==> config.mk <==
export PLATFORM = ihp-sg13g2
export DESIGN_NAME = pipe_hazard_unit
export DESIGN_NICKNAME = d
export VERILOG_FILES = /design/src/rtl/pipe_hazard_unit.sv
export SDC_FILE = /design/constraint.sdc
export NUM_CORES = 1
export LEC_CHECK = 0
export BUFFER_PORTS_ARGS = -buffer_cell sg13g2_buf_2
export CAP_MARGIN = 20
export CORE_UTILIZATION = 50
export DETAILED_ROUTE_END_ITERATION = 8
export GPL_ROUTABILITY_DRIVEN = 0
export GPL_TIMING_DRIVEN = 0
export PLACE_DENSITY = 0.77
export SLEW_MARGIN = 25
export SYNTH_ARGS = -nofsm -noshare
export SYNTH_HDL_FRONTEND = slang
export SYNTH_SLANG_ARGS = --single-unit
==> constraint.sdc <==
create_clock -name clk -period 1.47 [get_ports clk]
set_input_delay 0.0735 -clock clk [delete_from_list [all_inputs] [get_ports clk]]
set_output_delay 0.0735 -clock clk [all_outputs]
set_load 0.1 [all_outputs]
==> src/rtl/pipe_hazard_unit.sv <==
`default_nettype none
// =============================================================================
// Module : pipe_hazard_unit
// Forwarding selects, load-use / MDU stalls, mispredict flushes and saturating
// stall/flush event counters for a five-stage pipeline.
// Rev    : 1.0
// =============================================================================
module pipe_hazard_unit #(
    parameter int AW      = 5,
    parameter int MDU_LAT = 4,
    parameter int CNT_W   = 16
) (
    input  logic             clk,
    input  logic             rst_n,
    input  logic [AW-1:0]    rs_d,
    input  logic [AW-1:0]    rt_d,
    input  logic [AW-1:0]    rs_e,
    input  logic [AW-1:0]    rt_e,
    input  logic [AW-1:0]    wa_e,
    input  logic [AW-1:0]    wa_m,
    input  logic [AW-1:0]    wa_w,
    input  logic             regwrite_e,
    input  logic             regwrite_m,
    input  logic             regwrite_w,
    input  logic             memtoreg_e,
    input  logic             memtoreg_m,
    input  logic             branch_e,
    input  logic             jump_e,
    input  logic             jumpr_e,
    input  logic             pcsrc_e,
    input  logic             predict_e,
    input  logic             mdu_start_e,
    input  logic             mdu_use_d,
    input  logic             clr_cnt,
    output logic             stall_f,
    output logic             stall_d,
    output logic             flush_d,
    output logic             flush_e,
    output logic [1:0]       fwd_a_e,
    output logic [1:0]       fwd_b_e,
    output logic [1:0]       fwd_s_d,
    output logic [1:0]       fwd_t_d,
    output logic             mdu_busy,
    output logic [CNT_W-1:0] stall_cnt,
    output logic [CNT_W-1:0] flush_cnt
);

    localparam logic [0:0]       C_IDLE    = 1'b0;
    localparam logic [0:0]       C_BUSY    = 1'b1;
    localparam logic [7:0]       C_LAT_M1  = 8'(MDU_LAT - 1);
    localparam logic [CNT_W-1:0] C_CNT_ONE = {{(CNT_W-1){1'b0}}, 1'b1};

    logic [0:0]       state_q, state_d;
    logic [7:0]       mcnt_q, mcnt_d;
    logic [CNT_W-1:0] stall_cnt_q, stall_cnt_d;
    logic [CNT_W-1:0] flush_cnt_q, flush_cnt_d;
    logic             w_load_use;
    logic             w_mdu_stall;
    logic             w_mispredict;
    logic             w_hold;

    // Register 0 is hard-wired, so a write to it is never a real producer.
    function automatic logic hit(input logic we, input logic [AW-1:0] wa,
                                 input logic [AW-1:0] ra);
        return we && (wa != '0) && (wa == ra);
    endfunction

    always_comb begin
        fwd_a_e = 2'b00;
        fwd_b_e = 2'b00;
        fwd_s_d = 2'b00;
        fwd_t_d = 2'b00;
        if (rst_n) begin
            if (hit(regwrite_m, wa_m, rs_e))      fwd_a_e = memtoreg_m ? 2'b11 : 2'b10;
            else if (hit(regwrite_w, wa_w, rs_e)) fwd_a_e = 2'b01;
            if (hit(regwrite_m, wa_m, rt_e))      fwd_b_e = memtoreg_m ? 2'b11 : 2'b10;
            else if (hit(regwrite_w, wa_w, rt_e)) fwd_b_e = 2'b01;

            // Loads in E/M have no data yet for D, so they are skipped as sources.
            if (hit(regwrite_e & ~memtoreg_e, wa_e, rs_d))      fwd_s_d = 2'b01;
            else if (hit(regwrite_m & ~memtoreg_m, wa_m, rs_d)) fwd_s_d = 2'b10;
            else if (hit(regwrite_w, wa_w, rs_d))               fwd_s_d = 2'b11;
            if (hit(regwrite_e & ~memtoreg_e, wa_e, rt_d))      fwd_t_d = 2'b01;
            else if (hit(regwrite_m & ~memtoreg_m, wa_m, rt_d)) fwd_t_d = 2'b10;
            else if (hit(regwrite_w, wa_w, rt_d))               fwd_t_d = 2'b11;
        end
    end

    assign w_load_use   = hit(regwrite_e & memtoreg_e, wa_e, rs_d)
                        | hit(regwrite_e & memtoreg_e, wa_e, rt_d);
    assign w_mdu_stall  = mdu_use_d & (mdu_busy | mdu_start_e);
    assign w_mispredict = (branch_e | jump_e | jumpr_e) & (pcsrc_e ^ predict_e);
    assign w_hold       = w_load_use | w_mdu_stall;

    // A redirect wins over any stall: the stalled D instruction is being flushed.
    always_comb begin
        stall_f = rst_n & w_hold & ~w_mispredict;
        stall_d = rst_n & w_hold & ~w_mispredict;
        flush_d = rst_n & w_mispredict;
        flush_e = rst_n & (w_hold | w_mispredict);
    end

    always_ff @(posedge clk) begin
        if (!rst_n) begin
            state_q <= C_IDLE;
            mcnt_q  <= '0;
        end else begin
            state_q <= state_d;
            mcnt_q  <= mcnt_d;
        end
    end

    always_comb begin
        state_d = state_q;
        mcnt_d  = mcnt_q;
        if (mdu_start_e) begin
            state_d = C_BUSY;
            mcnt_d  = C_LAT_M1;
        end else if (state_q == C_BUSY) begin
            if (mcnt_q == 8'd0) state_d = C_IDLE;
            else                mcnt_d  = mcnt_q - 8'd1;
        end
    end

    always_comb begin
        mdu_busy = (state_q == C_BUSY);
    end

    always_comb begin
        stall_cnt_d = stall_cnt_q;
        flush_cnt_d = flush_cnt_q;
        if (clr_cnt) begin
            stall_cnt_d = '0;
            flush_cnt_d = '0;
        end else begin
            if (stall_d && (stall_cnt_q != '1))      stall_cnt_d = stall_cnt_q + C_CNT_ONE;
            if (w_mispredict && (flush_cnt_q != '1)) flush_cnt_d = flush_cnt_q + C_CNT_ONE;
        end
    end

    always_ff @(posedge clk) begin
        if (!rst_n) begin
            stall_cnt_q <= '0;
            flush_cnt_q <= '0;
        end else begin
            stall_cnt_q <= stall_cnt_d;
            flush_cnt_q <= flush_cnt_d;
        end
    end

    assign stall_cnt = stall_cnt_q;
    assign flush_cnt = flush_cnt_q;

endmodule
`default_nettype wire

# Yosys cells after proc, flatten, opt, wreduce, memory -nomap -nowiden
# Cells that the tools add are included.
dict set report totals {
  input_bits 50
  register_bits 41
  elab_cells 91
  out_inout_bits 45
}
dict set report classes {
  muxes 21
  reduce_logical 28
  eq_ne 13
  n_addsub 3
  bitwise_logic 21
}
# cell n
set op_table {}
lappend op_table {{$eq A5 B5 Y1} 10}
lappend op_table {{$add A16 B1 Y16 const B} 2}
lappend op_table {{$ne A16 B16 Y1 const B} 2}
lappend op_table {{$mux W2} 15}
lappend op_table {{$logic_and A1 B1 Y1} 19}
lappend op_table {{$reduce_bool A5 Y1} 3}
lappend op_table {{$and A1 B1 Y1} 9}
lappend op_table {{$logic_not A8 Y1} 1}
lappend op_table {{$sub A8 B1 Y8 const B} 1}
lappend op_table {{$mux W1} 6}
lappend op_table {{$or A1 B1 Y1} 6}
lappend op_table {{$not A1 Y1} 5}
lappend op_table {{$reduce_and A2 Y1} 2}
lappend op_table {{$reduce_or A2 Y1} 2}
lappend op_table {{$ne A2 B2 Y1 const B} 1}
lappend op_table {{$reduce_bool A2 Y1} 1}
lappend op_table {{$xor A1 B1 Y1} 1}

# Depth between registers and ports, before layout
# Gate-level depths: netlist of run 1.
dict set report depth {
  ltp_word 8
  ltp_mapped 7
  mapped_depth_nobuf 6
}

# Worst setup path before layout of run 1
# No wires, ideal clock.
dict set report synth_path {
  kind {input-to-output}
  from {in jumpr_e}
  to {out stall_f}
  cell_stages 5
  path_slack_ps -369
  path_buffers 1
  arrival_ps 1766
  cell_sequence {or3_1 -> a21oi_2 -> nand3_1 -> o21ai_1 -> buf_1}
}
dict set report synth_via {
  elab_chain_cells 4
}
# element line_no
set synth_lines {}
lappend synth_lines {{start, declared} 29} ;# input logic jumpr_e,
lappend synth_lines {{$or A1 B1 Y1} 92} ;# assign w_mispredict = (branch_e | jump_e | jumpr_e) & (pcsrc_e ^ predict_e);
lappend synth_lines {{$and A1 B1 Y1} 92}
lappend synth_lines {{$not A1 Y1} -}
lappend synth_lines {{$and A1 B1 Y1} -}
lappend synth_lines {{end, declared} 35} ;# output logic stall_f,
# Every way passes these cells.

# Worst setup path in the final report of run 1
dict set report layout_path {
  from {reg stall_cnt_q[1] (netlist: stall_cnt[1])}
  to {reg stall_cnt_q[12] (netlist: stall_cnt[12])}
}
dict set report layout_via {
  elab_chain_cells 2
  word_cells_on_any_way 3
  cone_classes {add/sub: 1; eq/ne: 1; reduce/logical: 1}
}
# element line_no
set layout_lines {}
lappend layout_lines {{start, declared} 55} ;# logic [CNT_W-1:0] stall_cnt_q, stall_cnt_d;
lappend layout_lines {{start signal, assigned} 146} ;# stall_cnt_q <= stall_cnt_d;
lappend layout_lines {{branches (longest 2 deep; another with $add A16 B1 Y16)} -}
# Parallel ways; which one is timed is not known.
# A chain may end at the register's enable or synchronous reset.

==> metrics.yaml, run 1 <==
status:
  outcome: "finished clean"
pwr:
  powerDensity_mw_per_mm2: 359.6
  ir_drop_mv: 4.842
  power.static_leakage_nw: 241.3
drt:
  first_pass_iters: 4
  wirelength_um: 11690
  drt_iter0_drc: 191
  vias_per_cell: 5.531
  drc: 0
  wl_per_cell_um: 23.33
  vias: 2771
  ant_nets: 0
critical_path:
  max_stage_delay_ns: 0.22
  critPathRequiredTime_ns: 1.58
  cp-end-kind: "flip-flop"
  crit_type: "flip-flop to flip-flop"
  cp_slowest_cell: "dfrbpq_2"
  cp_data_arrival_time_ns: 1.50
  crit_fanout: 6
  crit_chain: "and4_1 -> buf_8 -> and4_1 -> nand3_1 -> nor3_2 -> nand3_1 -> mux2_1"
  start_kind: "flip-flop"
die:
  taps: 0
  start_util: 0.5228
  die-area_mm2: 0.01877
  rows: 26
  ios: 95
  die_w_um: 137.0
  core_mm2: 0.009954
  die_y_um: 137.0
sta:
  fin_ws_ns: 0.08387
  worst_clock_skew_ns: 0.004825
  timing.final.crit_share: 0.9429
  maxSlewViolCount: 0
  whs_ns: 0.04794
  drv_fanout: 0
  max_freq_ghz: 0.7214
  rsz0062_at_grt: "no"
  slew_headroom: 0.8571
  tightest_slew_ns: 0.3583
  hold_violations: 0
  layout_min_cycle_time_ns: 1.386
  finalSetupViolCount: 0
  finalSetupTns_ns: 0
placed_design:
  port_buffers: 93
  hpwlAfterDp_um: 9859
  dpl_worst_slack_ns: -0.1046
  place_inst: 482
clocking:
  cts_sinks: 41
  cts_hold_buf: 0
  cts.reportedPaths.clkPinSlew_ns: 0.05
  cts-root-buf: "buf_4"
  clockBufferDepth: 2
  clock_latency_ns: 0.23
  cts_tree: "built"
  cts_made_buffers: 9
  htree_levels: 3
layout:
  final_cells: 501
  final_nets: 546
  fin_util: 0.6642
  seqCellArea_mm2: 0.002036
  layout_common_cells: "97 x buf_2, 43 x xor2_1, 42 x nor2_1, 41 x tiehi, 28 x xnor2_1"
  multi_input_area_mm2: 0.003019
  syn_to_final_growth_pct: 27.06
  n_antenna_cell: 0
  layout_commonest_cell: "buf_2"
  fill_cells: 520
  drive_gt1_frac: 0.2695
global_routing:
  grt_max_degree: 9
  grt_pass1_vias: 2830
  antenna_found_initial: 0
  grtUsageTotal: 0.08545
  grt_pass1_wl_um: 18390
  grt-ovfl-total: 0
hold_path:
  worstHoldPathType: "primary input to flip-flop"
synthesis:
  syn_inst: 343
  syn_avg_cell_area_um2: 15.17
  yosysSeqAreaShare: 0.3860
  netlist_area_mm2: 0.005204
  yosys.cell_types.count: 33
  yosys_warnings: 1
  synth_seq_cells: 41
flow_run:
  drv_cap: 0
## routing by layer
layer	GRT usage	wire length, µm	vias up
Metal5	0	0	-
Metal4	0.005387	673	0
Metal3	0.1106	4187	85
Metal2	0.2439	6824	1204
Metal1	-	-	1482
## flip-flops by register name, summed over array words and instances (netlist names)
| name | count |
|---|---|
| stall_cnt | 16 |
| mdu_busy | 1 |
| flush_cnt | 16 |
| mcnt_q | 8 |
## stage by stage
stage	instance area, µm²	power [W]
after floorplan	5523	0.001757
after global routing	6612	0.002471
after global placement	6367	0.001867
after CTS	6586	0.002383
final	6612	0.002378
after detailed placement	6410	0.001884
## final cells by class
type,instances,share of cell area
clock inverters,7,0.005763
flip-flops and latches,41,0.3079
multi-input cells,276,0.4566
clock buffers,9,0.01976
repair buffers,102,0.1391
tie cells,41,0.04501
plain buffers,7,0.01070
inverters,18,0.01509
## worst max-delay path, delay by kind of cell (launching register included)
kind / cells / cell delay (ns)
buffers and inverters: 1 / 0.09
flip-flops: 1 / 0.22
multiplexers: 1 / 0.15
AND/OR/NAND/NOR: 5 / 0.82
## logic make-up (layout without fill, tap and decap cells)
kind of cell              count (synthesis)  in the layout  synth area share
AOI/OAI and AO/OA                        44             44           0.08821
xor gates and xnor gates                 71             71            0.1980
buffers and inverters                    25            143           0.03243
DFF                                      41             41            0.3860
muxes                                     2              2          0.006974
other                                     1             41          0.001395
and+or+nand+nor                         159            159            0.2870
## final timing paths
check | from | slack, ns | cells past startpoint | end
worst min-delay path | clr_cnt | 0.05 | 3 | flush_cnt[11]
worst max register to register | stall_cnt[1] | 0.08 | 7 | stall_cnt[12]
worst max-delay path | stall_cnt[1] | 0.08 | 7 | stall_cnt[12]
worst min register to register | mcnt_q[7] | 0.29 | 2 | mcnt_q[7]
## report_power, final
part | total [W] | internal, W | switching, W
sequential | 0.00153 | 0.00152 | 0.00000838
combinational | 0.000343 | 0.000129 | 0.000215
clock | 0.000505 | 0.000239 | 0.000266
## cell usage after synthesis
| master | number | area (µm²) |
|---|---|---|
| inv_1 | 17 | 92.53 |
| a21oi_2 | 4 | 58.06 |
| mux2_1 | 2 | 36.29 |
| or2_1 | 1 | 9.072 |
| nor2_1 | 42 | 304.8 |
| inv_2 | 1 | 7.258 |
| nor2b_1 | 5 | 45.36 |
| nor2_2 | 1 | 10.89 |
| xor2_1 | 43 | 624.2 |
| nor4_1 | 15 | 163.3 |
| o21ai_1 | 14 | 127.0 |
| nand4_1 | 9 | 97.98 |
| a221oi_1 | 2 | 29.03 |
| or3_1 | 2 | 25.40 |
| nand3_1 | 26 | 235.9 |
| and3_1 | 5 | 63.50 |
| tiehi | 1 | 7.258 |
| nand2_1 | 14 | 101.6 |
| nand2_2 | 1 | 10.89 |
| xnor2_1 | 28 | 406.4 |
| and2_1 | 12 | 108.9 |
| a21o_1 | 7 | 88.91 |
| or4_1 | 5 | 72.58 |
| a21oi_1 | 16 | 145.2 |
| nor3_2 | 5 | 81.65 |
| a22oi_1 | 1 | 10.85 |
| buf_8 | 1 | 23.59 |
| nand2b_1 | 4 | 36.29 |
| dfrbpq_1 | 41 | 2009 |
| buf_1 | 5 | 36.29 |
| buf_2 | 1 | 9.072 |
| and4_1 | 3 | 43.55 |
| nor3_1 | 9 | 81.65 |
## repair_timing
item                                    CTS  global route
pin swaps                                 1             1
endpoints found under the setup margin    1             7
setup buffers                             1             2
endpoints found under the hold margin     0             0
resized for setup                         0             3
Note: power is estimated with default switching activity, not from simulation.
==> run 2: changes to the inputs <==
CORE_MARGIN = 24   (was default)
CORE_UTILIZATION = 54   (was 50)
PLACE_DENSITY = 0.83   (was 0.77)
==> run 2 against run 1 <==
Register-to-register slack better by 0.06 ns. Sequential cell count unchanged. Clock power about the same. Global-route usage down 0.71 points. Via count up 2.1%. Power about the same. Sequential share of layout area unchanged. Setup slack better by 0.026 ns. Core utilization up 5.0 points. Combinational power about the same. Critical path depth up 3. Critical path type is now primary input to output port. Largest power group unchanged.
==> metrics.yaml, run 2 (synthesis results as in run 1) <==
status:
  outcome: "finished clean"
placed_design:
  dpl_cell_area_mm2: 0.006410
  port_buffers: 93
  place_inst: 482
  hpwlAfterDp_um: 10430
flow_run:
  drv_cap: 0
global_routing:
  grtUsageTotal: 0.07833
  metal4_usage: 0.001704
  antenna_found_initial: 0
  metal3_usage: 0.1004
  grt_pass1_wl_um: 18780
  grt_pass1_vias: 2812
  grt_max_degree: 9
  grtUsagemetal2: 0.2265
  top_usage_layer: "Metal2"
  grt-ovfl-total: 0
drt:
  wl_metal3_um: 4292
  first_pass_iters: 4
  routed-wl-metal4_um: 629
  drt-metal2-wl_um: 7347
  vias_per_cell: 5.645
  drt_iter0_drc: 257
  ant_nets: 0
  drc: 0
  wl_per_cell_um: 24.49
  wirelength_um: 12270
  vias: 2828
critical_path:
  crit_fanout: 8
  critPathTopFamily: "buffers and inverters"
  cp_data_arrival_time_ns: 1.29
  critPathRequiredTime_ns: 1.40
  rr_worst_depth: 7
  setup.worst_path.start: "wa_e[1]"
  crit_buf_inv: 5
  crit_cells: 10
  start_kind: "primary input"
  cp-end-kind: "output port"
  crit_chain: "buf_2 -> xor2_1 -> nor3_2 -> a22oi_1 -> o21ai_1 -> buf_1 -> buf_2 -> o21ai_1 -> inv_1 -> buf_4"
  max_stage_delay_ns: 0.18
  cp_slowest_cell: "o21ai_1"
  crit_type: "primary input to output port"
  r2r_start: "stall_cnt[2]"
pwr:
  swShare: 0.2060
  clkPwrFrac: 0.212
  pwr-share-comb: 0.145
  power_frac_seq: 0.643
  powerDensity_mw_per_mm2: 359.8
  power.static_leakage_nw: 197.0
  power.internal_w: 0.001888
  p_switching_w: 0.0004901
  ir_drop_mv: 5.819
layout:
  final_cells: 501
  fin_util: 0.7145
  final_nets: 546
  drive_gt1_frac: 0.2695
  postLayoutCellArea_mm2: 0.006612
  syn_to_final_growth_pct: 27.06
  n_antenna_cell: 0
  layout_commonest_cell: "buf_2"
  layout_common_cells: "97 x buf_2, 43 x xor2_1, 42 x nor2_1, 41 x tiehi, 28 x xnor2_1"
clocking:
  clock_latency_ns: 0.23
  cts.reportedPaths.clkPinSlew_ns: 0.04
  cts_sinks: 41
  htree_levels: 3
  cts_tree: "built"
  clockBufferDepth: 2
  cts-root-buf: "buf_4"
  cts_made_buffers: 9
  cts_hold_buf: 0
hold_path:
  hold_path_startpoint: "clr_cnt"
  worstHoldPathType: "primary input to flip-flop"
  whs_path_depth: 3
die:
  die-area_mm2: 0.02136
  taps: 0
  ios: 95
  rows: 25
  die_y_um: 146.2
  start_util: 0.5624
  core_mm2: 0.009253
  die_w_um: 146.2
sta:
  max_freq_ghz: 0.7353
  layout_min_cycle_time_ns: 1.360
  drv_fanout: 0
  worst_clock_skew_ns: 0.003238
  hold_violations: 0
  maxSlewViolCount: 0
  slew_headroom: 0.8420
  whs_ns: 0.04587
  timing.final.crit_share: 0.9252
  finalSetupTns_ns: 0
  finalSetupViolCount: 0
  tightest_slew_ns: 0.3962
## run 2: cell counts in the layout (fill, tap and decap cells not counted)
Identical to the previous run, type by type.
## run 2: power groups by stage
stage	combinational, W	clock, W	sequential, W
detailed placement	0.000336	0	0.00155
global placement	0.000319	0	0.00155
finish	0.000345	0.000505	0.00153
CTS	0.000339	0.000522	0.00153
global route	0.000375	0.000572	0.00153
floorplan	0.000194	0	0.00156
## run 2: path summary, 6_finish.rpt
path / end / slack, ns
worst min register to register: mcnt_q[7] / 0.30
worst min-delay path: flush_cnt[11] / 0.05
worst max-delay path: flush_e / 0.11
worst max register to register: stall_cnt[12] / 0.14
## run 2: final cells by class
class	instances	area [µm²]
multi-input cells	276	3019
fillers	466	2642
flip-flops and latches	41	2036
repair buffers	102	919.9
tie cells	41	297.6
clock buffers	9	130.6
inverters	18	99.79
plain buffers	7	70.76
clock inverters	7	38.10
## run 2: what timing repair did
item	CTS	global route
resized for setup	1	2
pin swaps	1	2
cloned	0	0
setup buffers	1	2
setup endpoints to repair	2	7
## run 2: metrics by stage
stage	setup slack (ns)	power [W]
after CTS	0.02475	0.002388
after global placement	0.1067	0.001867
after detailed placement	-0.1250	0.001884
after global routing	-0.0006911	0.002474
after floorplan	-0.2827	0.001757
final	0.1099	0.002379
## run 2: tightest hold or removal path, stage by stage
cell and delay, ns:
buf_2 0.06, nor2_1 0.05, and2_1 0.07
## run 2: metal layers
layer   vias up  share of wire
Metal4        0          0.051
Metal5        -              0
Metal1     1483              -
Metal2     1254           0.60
Metal3       91           0.35
